### config.mk
export PLATFORM = ihp-sg13g2
export DESIGN_NAME = cache_arbiter
export DESIGN_NICKNAME = d
export VERILOG_FILES = /design/src/rtl/cache_arbiter.sv
export SDC_FILE = /design/constraint.sdc
export NUM_CORES = 1
export LEC_CHECK = 0
export ABC_AREA = 1
export BUFFER_PORTS_ARGS = -buffer_cell sg13g2_buf_2
export CORE_AREA = 30 30 448 451
export DETAILED_ROUTE_END_ITERATION = 8
export DIE_AREA = 0 0 478 481
export PLACE_DENSITY = 0.39
export SLEW_MARGIN = 20
export SYNTH_ARGS = -nofsm -noshare
export SYNTH_HDL_FRONTEND = slang
export SYNTH_SLANG_ARGS = --single-unit
### constraint.sdc
create_clock -name clk -period 6.8 [get_ports clk]
set_clock_uncertainty 0.15 [all_clocks]
set_input_delay 0.68 -clock clk [delete_from_list [all_inputs] [get_ports clk]]
set_output_delay 0.68 -clock clk [all_outputs]
set_load 0.01 [all_outputs]
### src/rtl/cache_arbiter.sv
// Purpose: shares one physical-memory port between the I-cache and D-cache, one full line per transfer.
// Latency: grant at the sampling edge, memory request the next cycle, requester resp one cycle after pmem_resp.
// Backpressure: requests are held until *_resp; one transfer at a time, ties resolved round-robin.
//
// Ports:
//   clk, rst                                   clock, async active-high reset
//   i_read, i_address / i_rdata, i_resp        I-cache line read side
//   d_read, d_write, d_address, d_wdata /
//   d_rdata, d_resp                            D-cache line read / write-back side
//   pmem_read, pmem_write, pmem_address,
//   pmem_wdata / pmem_rdata, pmem_resp         main memory side
module cache_arbiter #(
  parameter int LINE_W = 256,
  parameter int ADDR_W = 32
) (
  input  logic              clk,
  input  logic              rst,
  input  logic              i_read,
  input  logic [ADDR_W-1:0] i_address,
  output logic [LINE_W-1:0] i_rdata,
  output logic              i_resp,
  input  logic              d_read,
  input  logic              d_write,
  input  logic [ADDR_W-1:0] d_address,
  input  logic [LINE_W-1:0] d_wdata,
  output logic [LINE_W-1:0] d_rdata,
  output logic              d_resp,
  output logic              pmem_read,
  output logic              pmem_write,
  output logic [ADDR_W-1:0] pmem_address,
  output logic [LINE_W-1:0] pmem_wdata,
  input  logic [LINE_W-1:0] pmem_rdata,
  input  logic              pmem_resp
);

  typedef enum logic [1:0] {IDLE, I_BUSY, D_BUSY, RESP} state_t;

  state_t              state, state_next;
  // last_grant: 0 = I-cache, 1 = D-cache. It also names the owner of the
  // transfer in flight, so RESP uses it to steer the response pulse.
  logic                last_grant, last_grant_next;
  logic                op_write, op_write_next;
  logic [ADDR_W-1:0]   addr_q, addr_next;
  logic [LINE_W-1:0]   line_q;
  logic                i_req, d_req, grant_d;
  logic                busy;

  assign i_req = i_read;
  // d_read together with d_write is illegal; it is serviced as a write.
  assign d_req = d_read | d_write;
  // On a tie the requester that was not granted last wins.
  assign grant_d = d_req & (~i_req | ~last_grant);

  always_ff @(posedge clk or posedge rst) begin
    if (rst) begin
      state      <= IDLE;
      last_grant <= 1'b0;
      op_write   <= 1'b0;
      addr_q     <= '0;
      line_q     <= '0;
    end else begin
      state      <= state_next;
      last_grant <= last_grant_next;
      op_write   <= op_write_next;
      addr_q     <= addr_next;
      // Only read transfers capture the returned line; writes leave it alone.
      if (pmem_resp && ((state == I_BUSY) || ((state == D_BUSY) && !op_write)))
        line_q <= pmem_rdata;
    end
  end

  always_comb begin
    state_next      = state;
    last_grant_next = last_grant;
    op_write_next   = op_write;
    addr_next       = addr_q;
    case (state)
      IDLE: begin
        if (grant_d) begin
          state_next      = D_BUSY;
          addr_next       = d_address;
          op_write_next   = d_write;
          last_grant_next = 1'b1;
        end else if (i_req) begin
          state_next      = I_BUSY;
          addr_next       = i_address;
          op_write_next   = 1'b0;
          last_grant_next = 1'b0;
        end
      end
      I_BUSY, D_BUSY: begin
        if (pmem_resp) state_next = RESP;
      end
      // Unconditional return to IDLE gives the requester one cycle to drop
      // its request before the next arbitration.
      RESP:    state_next = IDLE;
      default: state_next = IDLE;
    endcase
  end

  assign busy = (state == I_BUSY) || (state == D_BUSY);

  // All outputs decode from registered state only, so reset removes the
  // memory request immediately and no output depends on pmem_resp.
  assign pmem_read    = (state == I_BUSY) || ((state == D_BUSY) && !op_write);
  assign pmem_write   = (state == D_BUSY) && op_write;
  assign pmem_address = busy ? addr_q : '0;
  assign pmem_wdata   = (state == D_BUSY) ? d_wdata : '0;

  assign i_resp  = (state == RESP) && !last_grant;
  assign d_resp  = (state == RESP) && last_grant;
  assign i_rdata = line_q;
  assign d_rdata = line_q;

endmodule

==> results of run 1 <==
stage by stage:
stage	cells	total power, mW
after floorplan	1979	5.85
after global placement	3206	8.21
after detailed placement	3206	8.18
after CTS	3256	9.83
after global routing	3262	10.3
final	3264	9.75
layout make-up:
class                      count  area share, %
multi-input combinational   1252           24.9
clock inverter                 1         0.0263
sequential                   292           34.6
antenna                        8          0.105
clock buffer                  49           5.37
timing repair buffer        1621           34.5
inverter                      41          0.553
worst min-delay path, stage by stage (launching register included):
cell and delay [ns]:
dfrbpq_1 0.17, nand2_1 0.04, nand2_1 0.04
registers in the layout, indices dropped and copies added, names as in the netlist:
signal	cells
state	2
op_write	1
d_rdata	256
last_grant	1
addr_q	32
metal layers:
| metal | GRT usage, % | share of wire (%) |
|---|---|---|
| Metal5 | 0.132 | 0.41 |
| Metal4 | 0.424 | 1.8 |
| Metal2 | 21.5 | 46 |
| Metal3 | 19.5 | 52 |
power by group through the flow:
stage	Combinational (mW)	Clock, mW	Sequential [mW]
4_1_cts	4.10	1.65	4.07
6_report	4.07	1.63	4.05
5_1_grt	4.43	1.71	4.15
2_1_floorplan	1.91	0	3.94
3_3_place_gp	4.13	0	4.08
3_5_place_dp	4.10	0	4.08
Yosys cell counts:
| library cell | count | area share [%] |
|---|---|---|
| a21oi_2 | 1 | 0.051 |
| buf_1 | 310 | 7.9 |
| buf_2 | 46 | 1.5 |
| buf_4 | 5 | 0.26 |
| buf_8 | 33 | 2.7 |
| dfrbpq_1 | 292 | 50 |
| inv_1 | 40 | 0.77 |
| inv_4 | 1 | 0.038 |
| nand2_1 | 597 | 15 |
| nand2_2 | 3 | 0.12 |
| nand2b_1 | 33 | 1.1 |
| nand3_1 | 322 | 10 |
| nor2_1 | 3 | 0.077 |
| nor2_2 | 1 | 0.038 |
| nor2b_1 | 290 | 9.3 |
| o21ai_1 | 2 | 0.064 |
worst min path at each step:
stage                                       from                      to  slack [ns]  depth (start not counted)
after floorplan             op_write$_DFFE_PP0P_    op_write$_DFFE_PP0P_        0.12                          2
after CTS                  addr_q[4]$_DFFE_PP0P_   addr_q[4]$_DFFE_PP0P_        0.14                          2
after global placement    addr_q[19]$_DFFE_PP0P_  addr_q[19]$_DFFE_PP0P_        0.13                          2
after detailed placement   addr_q[9]$_DFFE_PP0P_   addr_q[9]$_DFFE_PP0P_        0.13                          2
final                     addr_q[25]$_DFFE_PP0P_  addr_q[25]$_DFFE_PP0P_        0.14                          2
after global routing      addr_q[10]$_DFFE_PP0P_  addr_q[10]$_DFFE_PP0P_        0.15                          2
logic make-up after synthesis:
group / after synthesis
and+or+nand+nor: 1249
buffers and inverters: 435
DFF: 292
AOI/OAI and AO/OA: 3
==> flow_summary_export.csv, run 1 <==
group,metric,value,unit
drt,dr_wl_metal3,99800,um
sta,drv_fanout,0,
clock_tree,post-cts-setup-buffers,0,
clock_tree,cts_tree,"done",
min_path,hold_path_class,"register to register",
synthesis,syn_inst,1979,
setup_path,r2r_end,"d_rdata[246]$_DFFE_PP0P_",
floorplan,die_w,478,um
synthesis,synth_compound_area_share,0.115,%
synthesis,synth_comb_area_leader,"simple AND/OR/NAND/NOR gates",
flow_run,maxCapViolations,0,
setup_path,startpoint,"state[0]$_DFFE_PP0P_",
synthesis,netlist_area,0.0283,mm2
place,pre_cts_ws,3.95,ns
pwr,leakage,8560,nW
sta,hold_ws,0.139,ns
global_route,grt_usage,10.4,%
setup_path,cpPeakStageDelay,0.24,ns
drt,drtPass1Iterations,4,
sta,fmax,336,MHz
drt,drt-initial-drc-count,1031,
setup_path,r2r-start,"state[1]$_DFFE_PP0P_",
pwr,switching_power,3.67,mW
clock_tree,cts_resized,0,
clock_tree,cts_buffers,46,
setup_path,criticalPathCategory,"register to output port",
sta,period_share,43.8,%
pwr,pwr-share-clk,16.8,%
setup_path,critPathCaptureType,"output port",
synthesis,ys_ff_latch,292,
clock_tree,clockRootBuffer,"buf_16",
place,postPlaceCellArea,0.0391,mm2
place,gp_congestion,0.723,
place,dp.final_hpwl,175000,um
finish,drive_above_1_share,44.3,%
clock_tree,path_clk_slew,0.03,ns
setup_path,cpMostUsedCell,"buf_1",
sta,max_slew_margin,82.8,%
pwr,sw_frac_of_total,37.6,%
global_route,grt_max_degree,9,
pwr,pwr-share-comb,41.7,%
drt,dr_total_vias,18000,
pwr,pwr-share-seq,41.5,%
setup_path,crit_chain,"nor2_2 -> inv_1 -> buf_1 -> buf_1 -> buf_1 -> buf_1 -> buf_1 -> buf_1 -> buf_1 -> nor2b_1 -> buf_2",
global_route,overflow,0,
drt,antenna_left,0,
floorplan,tap_cells,0,
drt,metal2_length,88300,um
finish,fill_cells,12600,
setup_path,crit_family,"buffers and inverters",
floorplan,start_util,16.2,%
sta,tns,0,ns
setup_path,reg2regPathDepth,14,
finish,final_nets,3836,
floorplan,die_y,481,um
floorplan,core_area,0.175,mm2
sta,finalSetupViolCount,0,
finish,regArea,0.0143,mm2
sta,rsz0062_at_grt,"no",
global_route,grt_pass1_vias,19300,
setup_path,path_depth,11,
clock_tree,cts_sinks,292,
status,outcome,"finished clean",
clock_tree,clock_latency,0.28,ns
global_route,antenna_found_initial,25,
clock_tree,htreeDepth,3,
synthesis,ys_types,16,
setup_path,cp_max_fo,8,
synthesis,avgSynthCellArea,14.3,um2
setup_path,crit_slowest_cell,"buf_1",
sta,final_hold_viol_count,0,
finish,multi_input_area,0.0103,mm2
setup_path,crit_buf_inv,9,
drt,route.metal4.wl,3460,um
synthesis,synth-simple-area-share,36.2,%
finish,post-route-util,23.6,%
synthesis,synth_seq_area_share,50.5,%
synthesis,synth-xor-area-share,0,%
drt,drc,0,
setup_path,startpoint_type,"register",
setup_path,cp-endpoint,"pmem_wdata[238]",
sta,slew_viol_final,0,
sta,period_minus_slack,2.98,ns
pwr,powerDensity,236,mW/mm2
floorplan,io_pins,1386,
drt,totalWireLength,192000,um
floorplan,dieArea,0.230,mm2
sta,fin_ws,3.82,ns
finish,final_cell_mix,"buf_2 (1387), nand2_1 (597), nand3_1 (322), dfrbpq_1 (292), nor2b_1 (290)",
synthesis,synth-warning-count,1,
pwr,internal-power,6.07,mW
synthesis,synthMuxAreaShare,0,%
drt,via_per_inst,5.50,
drt,wire_per_inst,58.9,um
setup_path,reg2reg_slack,4.34,ns
setup_path,arrival,2.15,ns
global_route,grt_first_pass_wirelength,237000,um
finish,area_delta_synth_final,46.0,%
finish,final_common_cell,"buf_2",
sta,worstMarginPinSlew,0.432,ns
place,portBuffers,1385,
clock_tree,cts_max_path_buffers,3,
clock_tree,cts_hold_buf,0,
synthesis,synth_nets,2561,
floorplan,row_count,111,
finish,design_area,0.0414,mm2
setup_path,critPathRequiredTime,5.97,ns
pwr,irDropWorstVdd,5040,uV
No activity file was read; power rests on OpenSTA's default activity.
==> run 2, diff against run 1 <==
==> constraint.sdc (replaced) <==
create_clock -name clk -period 3.13 [get_ports clk]
set_clock_uncertainty 0.15 [all_clocks]
set_input_delay 0.313 -clock clk [delete_from_list [all_inputs] [get_ports clk]]
set_output_delay 0.313 -clock clk [all_outputs]
set_load 0.01 [all_outputs]
==> run 2 against run 1 <==
Worst setup slack got worse by 2.9 ns. Register-to-register slack lost 3.2 ns. Sequential share of layout area fell by 2.8 points. Flip-flop and latch count unchanged. Final cell count up 6.9%. Non-clock buffer count increased by 224. Clock power grew 120%. Routed wire length fell by 5.0%. Final area is 8.7% higher. Global-route usage shrank 0.51 points.
==> flow_summary_export.csv, run 2 (synthesis gave the netlist of run 1 again) <==
group,metric,value,unit
status,outcome,"finished clean",
sta,tns,0,ns
pwr,irDropWorstVdd,19600,uV
setup_path,critPathCaptureType,"output port",
finish,final_cell_mix,"buf_2 (1388), nand2_1 (597), nand3_1 (322), dfrbpq_1 (292), nor2b_1 (290)",
sta,drv_fanout,0,
setup_path,startpoint,"state[0]$_DFFE_PP0P_",
clock_tree,clock_latency,0.28,ns
sta,worstMarginPinSlew,0.284,ns
drt,totalWireLength,183000,um
setup_path,startpoint_type,"register",
sta,period_minus_slack,2.26,ns
drt,drtPass1Iterations,5,
clock_tree,cts_tree,"done",
setup_path,reg2regPathDepth,12,
sta,rsz0062_at_grt,"no",
sta,finalSetupViolCount,0,
global_route,grt_usage,9.85,%
global_route,grt_max_degree,9,
floorplan,die_y,481,um
clock_tree,cts_max_path_buffers,3,
sta,slew_viol_final,0,
finish,fill_cells,12400,
flow_run,maxCapViolations,0,
setup_path,criticalPathCategory,"register to output port",
floorplan,core_area,0.175,mm2
finish,stdcell_count,3489,
drt,drc,0,
setup_path,cp_max_fo,8,
floorplan,tap_cells,0,
finish,final_nets,4060,
global_route,grt_first_pass_wirelength,230000,um
setup_path,arrival,1.80,ns
place,portBuffers,1385,
min_path,holdPathStages,3,
clock_tree,htreeDepth,3,
floorplan,row_count,111,
floorplan,start_util,16.2,%
drt,drt-initial-drc-count,1042,
clock_tree,cts_buffers,46,
sta,max_slew_margin,88.7,%
drt,via_per_inst,5.42,
setup_path,r2r_end,"d_rdata[39]$_DFFE_PP0P_",
sta,fmax,443,MHz
finish,area_delta_synth_final,58.7,%
setup_path,reg2reg_slack,1.12,ns
global_route,overflow,0,
clock_tree,cts_resized,0,
sta,final_hold_viol_count,0,
finish,final_common_cell,"buf_2",
floorplan,die_w,478,um
drt,antenna_left,0,
sta,period_share,72.2,%
pwr,leakage,8420,nW
pwr,powerDensity,470,mW/mm2
min_path,min_to,"d_rdata[99]$_DFFE_PP0P_",
setup_path,critPathRequiredTime,2.67,ns
min_path,hold_path_class,"input port to register",
global_route,antenna_found_initial,25,
floorplan,io_pins,1386,
global_route,grt_pass1_vias,20400,
floorplan,dieArea,0.230,mm2
place,dp_cells,3220,
finish,post-route-util,25.7,%
clock_tree,cts_sinks,292,
drt,wire_per_inst,52.4,um
clock_tree,path_clk_slew,0.02,ns
clock_tree,clockRootBuffer,"buf_16",
clock_tree,cts_hold_buf,209,
drt,dr_total_vias,18900,
clock_tree,post-cts-setup-buffers,0,
finish,drive_above_1_share,41.6,%
place,dp.final_hpwl,163000,um
setup_path,r2r-start,"state[1]$_DFFE_PP0P_",
min_path,worstHoldStart,"pmem_rdata[99]",
finish,largest_register_ffs,256,
place,gp_congestion,0.745,
-- run 2: how the worst max path moves through the flow --
stage,endpoint
2_1_floorplan,addr_q[0]$_DFFE_PP0P_
3_3_place_gp,d_rdata[59]$_DFFE_PP0P_
3_5_place_dp,d_rdata[39]$_DFFE_PP0P_
4_1_cts,pmem_read
5_1_grt,pmem_read
6_report,pmem_wdata[4]
-- run 2: area by class of cell --
type / instances / area [um2] / share of cell area, %
clock inverter: 1 / 10.9 / 0.0242
inverter: 41 / 234 / 0.521
antenna: 9 / 49.0 / 0.109
timing repair buffer: 1845 / 17900 / 39.7
clock buffer: 49 / 2220 / 4.94
multi-input combinational: 1252 / 10300 / 22.9
sequential: 292 / 14300 / 31.8
-- run 2: per-layer routing --
metal / track usage, % / routed length [um] / up-vias
Metal5: 0.116 / 636 / -
Metal4: 0.855 / 5380 / 48
Metal3: 17.4 / 89300 / 395
Metal2: 21.4 / 87500 / 9267
Metal1: - / - / 9205
-- run 2: worst max-delay path, stage by stage (launching register included) --
cell and delay (ns):
dfrbpq_1 0.23, nor2_2 0.08, inv_1 0.20, buf_1 0.23, buf_1 0.19, buf_1 0.16, buf_1 0.21, nor2b_1 0.09
buf_2 0.12
-- run 2: through the flow --
stage / setup slack [ns] / hold WS, ns / power [mW] / instance area, um2
after floorplan: 1.18 / 0.117 / 12.6 / 28300
after global placement: 1.08 / 0.129 / 17.6 / 39200
after detailed placement: 1.02 / 0.132 / 17.5 / 39200
after global routing: 0.606 / 0.000468 / 22.3 / 45000
final: 0.871 / 0.0681 / 21.1 / 45000
after CTS: 0.697 / 0.000242 / 21.3 / 44900
-- run 2: power breakdown --
part / switching [mW] / total (mW) / internal, mW
registers: 1.24 / 8.79 / 7.55
clock network: 1.26 / 3.55 / 2.28
logic: 5.27 / 8.80 / 3.53
total: 7.78 / 21.1 / 13.4
==> run 3, diff against run 2 <==
--- a/config.mk
+++ b/config.mk
@@ -7,10 +7,10 @@
 export LEC_CHECK = 0
 export ABC_AREA = 1
 export BUFFER_PORTS_ARGS = -buffer_cell sg13g2_buf_2
-export CORE_AREA = 30 30 448 451
+export CORE_AREA = 30 30 445 448
 export DETAILED_ROUTE_END_ITERATION = 8
-export DIE_AREA = 0 0 478 481
-export PLACE_DENSITY = 0.39
+export DIE_AREA = 0 0 475 478
+export PLACE_DENSITY = 0.41
 export SLEW_MARGIN = 20
 export SYNTH_ARGS = -nofsm -noshare
 export SYNTH_HDL_FRONTEND = slang
==> constraint.sdc (replaced) <==
create_clock -name clk -period 2 [get_ports clk]
set_clock_uncertainty 0.15 [all_clocks]
set_input_delay 0.2 -clock clk [delete_from_list [all_inputs] [get_ports clk]]
set_output_delay 0.2 -clock clk [all_outputs]
set_load 0.01 [all_outputs]
==> run 3 against run 2 <==
Total power is 60% higher. Largest power group unchanged. Final area is 4.6% higher. Sequential power is 56% higher. Routed wire length is 2.8% higher. Die area is 1.2% lower. Sequential share of layout area is 1.4 points lower. Critical path depth is 2 higher.
==> flow_summary_export.csv, run 3 (synthesis gave the netlist of run 1 again) <==
group,metric,value,unit
place,dp_cells,3259,
finish,largest_register_ffs,256,
clock_tree,cts_buffers,46,
drt,drt-initial-drc-count,1328,
drt,metal2_length,90200,um
floorplan,die_w,475,um
drt,dr_wl_metal3,93200,um
drt,dr_total_vias,19600,
setup_path,criticalPathCategory,"input port to register",
sta,final_hold_viol_count,0,
setup_path,reg2reg_slack,0.15,ns
clock_tree,htreeDepth,3,
finish,stdcell_count,3625,
clock_tree,clockRootBuffer,"buf_16",
pwr,power.total,33.8,mW
pwr,internal-power,21.4,mW
sta,fmax,517,MHz
finish,final_common_cell,"buf_2",
setup_path,reg2regPathDepth,8,
sta,tns,0,ns
finish,regArea,0.0143,mm2
global_route,antenna_found_initial,15,
floorplan,die_y,478,um
drt,wire_per_inst,51.8,um
pwr,pwr-share-clk,16.4,%
sta,worstMarginPinSlew,0.355,ns
pwr,switching_power,12.4,mW
setup_path,r2r-start,"state[0]$_DFFE_PP0P_",
sta,period_share,96.8,%
global_route,grt_max_degree,9,
clock_tree,path_clk_slew,0.03,ns
floorplan,tap_cells,0,
sta,rsz0062_at_grt,"no",
setup_path,arrival,1.95,ns
clock_tree,clock_latency,0.28,ns
finish,fill_cells,11900,
min_path,hold_path_class,"input port to register",
pwr,powerDensity,718,mW/mm2
min_path,holdPathStages,3,
finish,drive_above_1_share,41.3,%
drt,totalWireLength,188000,um
global_route,grt_pass1_vias,20900,
pwr,sw_frac_of_total,36.7,%
global_route,overflow,0,
pwr,leakage,8180,nW
setup_path,startpoint,"d_write",
floorplan,start_util,16.4,%
finish,final_cell_mix,"buf_2 (1423), nand2_1 (597), nand3_1 (322), dlygate4sd3_1 (308), dfrbpq_1 (292)",
status,outcome,"finished clean",
place,dp.final_hpwl,168000,um
clock_tree,cts_tree,"done",
sta,finalSetupViolCount,0,
floorplan,row_count,110,
global_route,grt_usage,10.2,%
place,portBuffers,1385,
floorplan,dieArea,0.227,mm2
global_route,grt_first_pass_wirelength,235000,um
drt,drc,0,
sta,slew_viol_final,0,
place,pre_cts_ws,0.251,ns
sta,period_minus_slack,1.94,ns
sta,max_slew_margin,85.9,%
drt,route.metal4.wl,3930,um
clock_tree,cts_max_path_buffers,3,
setup_path,startpoint_type,"input port",
finish,final_nets,4198,
flow_run,maxCapViolations,0,
setup_path,r2r_end,"addr_q[27]$_DFFE_PP0P_",
setup_path,critPathRequiredTime,2.01,ns
setup_path,cp_max_fo,8,
place,gp_congestion,0.725,
drt,drtPass1Iterations,4,
floorplan,core_area,0.172,mm2
clock_tree,cts_sinks,292,
pwr,pwr-share-comb,42.9,%
finish,area_delta_synth_final,65.9,%
pwr,irDropWorstVdd,18900,uV
setup_path,cp-endpoint,"addr_q[27]$_DFFE_PP0P_",
sta,drv_fanout,0,
sta,fin_ws,0.0641,ns
finish,multi_input_area,0.0103,mm2
drt,via_per_inst,5.40,
setup_path,critPathCaptureType,"register",
floorplan,io_pins,1386,
drt,antenna_left,0,
pwr,pwr-share-seq,40.7,%
-- run 3: cell types whose count changed in the layout (fill, tap and decap cells not counted), sizes merged --
| cell | before | now |
|---|---|---|
| antennanp | 9 | 6 |
| dlygate4sd3 | 210 | 308 |
| buf | 1684 | 1724 |
| inv | 42 | 43 |
-- run 3: stage by stage --
step | area (um2) | hold slack [ns] | util (%)
final | 47000 | 0.0444 | 27.3
after global routing | 47000 | 0.00304 | 27.3
after CTS | 46900 | 0.000732 | 27.2
after detailed placement | 39700 | 0.132 | 23.0
after global placement | 39700 | 0.130 | 23.0
after floorplan | 28300 | 0.117 | -
-- run 3: worst min-delay path by stage --
stage,from,to
2_1_floorplan,op_write$_DFFE_PP0P_,op_write$_DFFE_PP0P_
3_3_place_gp,op_write$_DFFE_PP0P_,op_write$_DFFE_PP0P_
3_5_place_dp,addr_q[22]$_DFFE_PP0P_,addr_q[22]$_DFFE_PP0P_
4_1_cts,d_address[5],addr_q[5]$_DFFE_PP0P_
5_1_grt,pmem_rdata[84],d_rdata[84]$_DFFE_PP0P_
6_report,pmem_rdata[84],d_rdata[84]$_DFFE_PP0P_
-- run 3: worst max-delay path, cell delays in order --
cell and delay, ns:
dlygate4sd3_1 0.37, buf_2 0.10, inv_1 0.03, nand2_1 0.12, nand2_1 0.29, buf_1 0.19
nand2b_1 0.06, nand3_1 0.11, dlygate4sd3_1 0.43, nand2_1 0.04
-- run 3: what timing repair did --
action / CTS / global route
gates resized for setup: 2 / 15
hold buffers: 308 / 0
endpoints found under the setup margin: 91 / 89
endpoints found under the hold margin: 290 / 0
setup buffers: 0 / 1
pin swaps: 0 / 1
-- run 3: layer usage --
| layer | GRT usage, % | share of wire (%) | vias up |
|---|---|---|---|
| Metal1 | - | - | 9472 |
| Metal2 | 22.4 | 48 | 9634 |
| Metal3 | 18.3 | 50 | 418 |
| Metal4 | 0.530 | 2.1 | 42 |
| Metal5 | 0.0629 | 0.31 | - |
-- run 3: final cells by class --
class                      instances  area share (%)
inverter                          41           0.509
clock buffer                      49            4.73
timing repair buffer            1983            42.4
sequential                       292            30.4
antenna                            6          0.0695
clock inverter                     2          0.0309
multi-input combinational       1252            21.9
-- run 3: power groups by stage --
stage / Combinational [mW] / Clock [mW] / Sequential, mW
floorplan: 6.48 / 0 / 13.3
global placement: 14.0 / 0 / 13.8
detailed placement: 13.9 / 0 / 13.8
CTS: 14.5 / 5.62 / 13.8
global route: 15.7 / 5.84 / 14.0
finish: 14.5 / 5.54 / 13.7
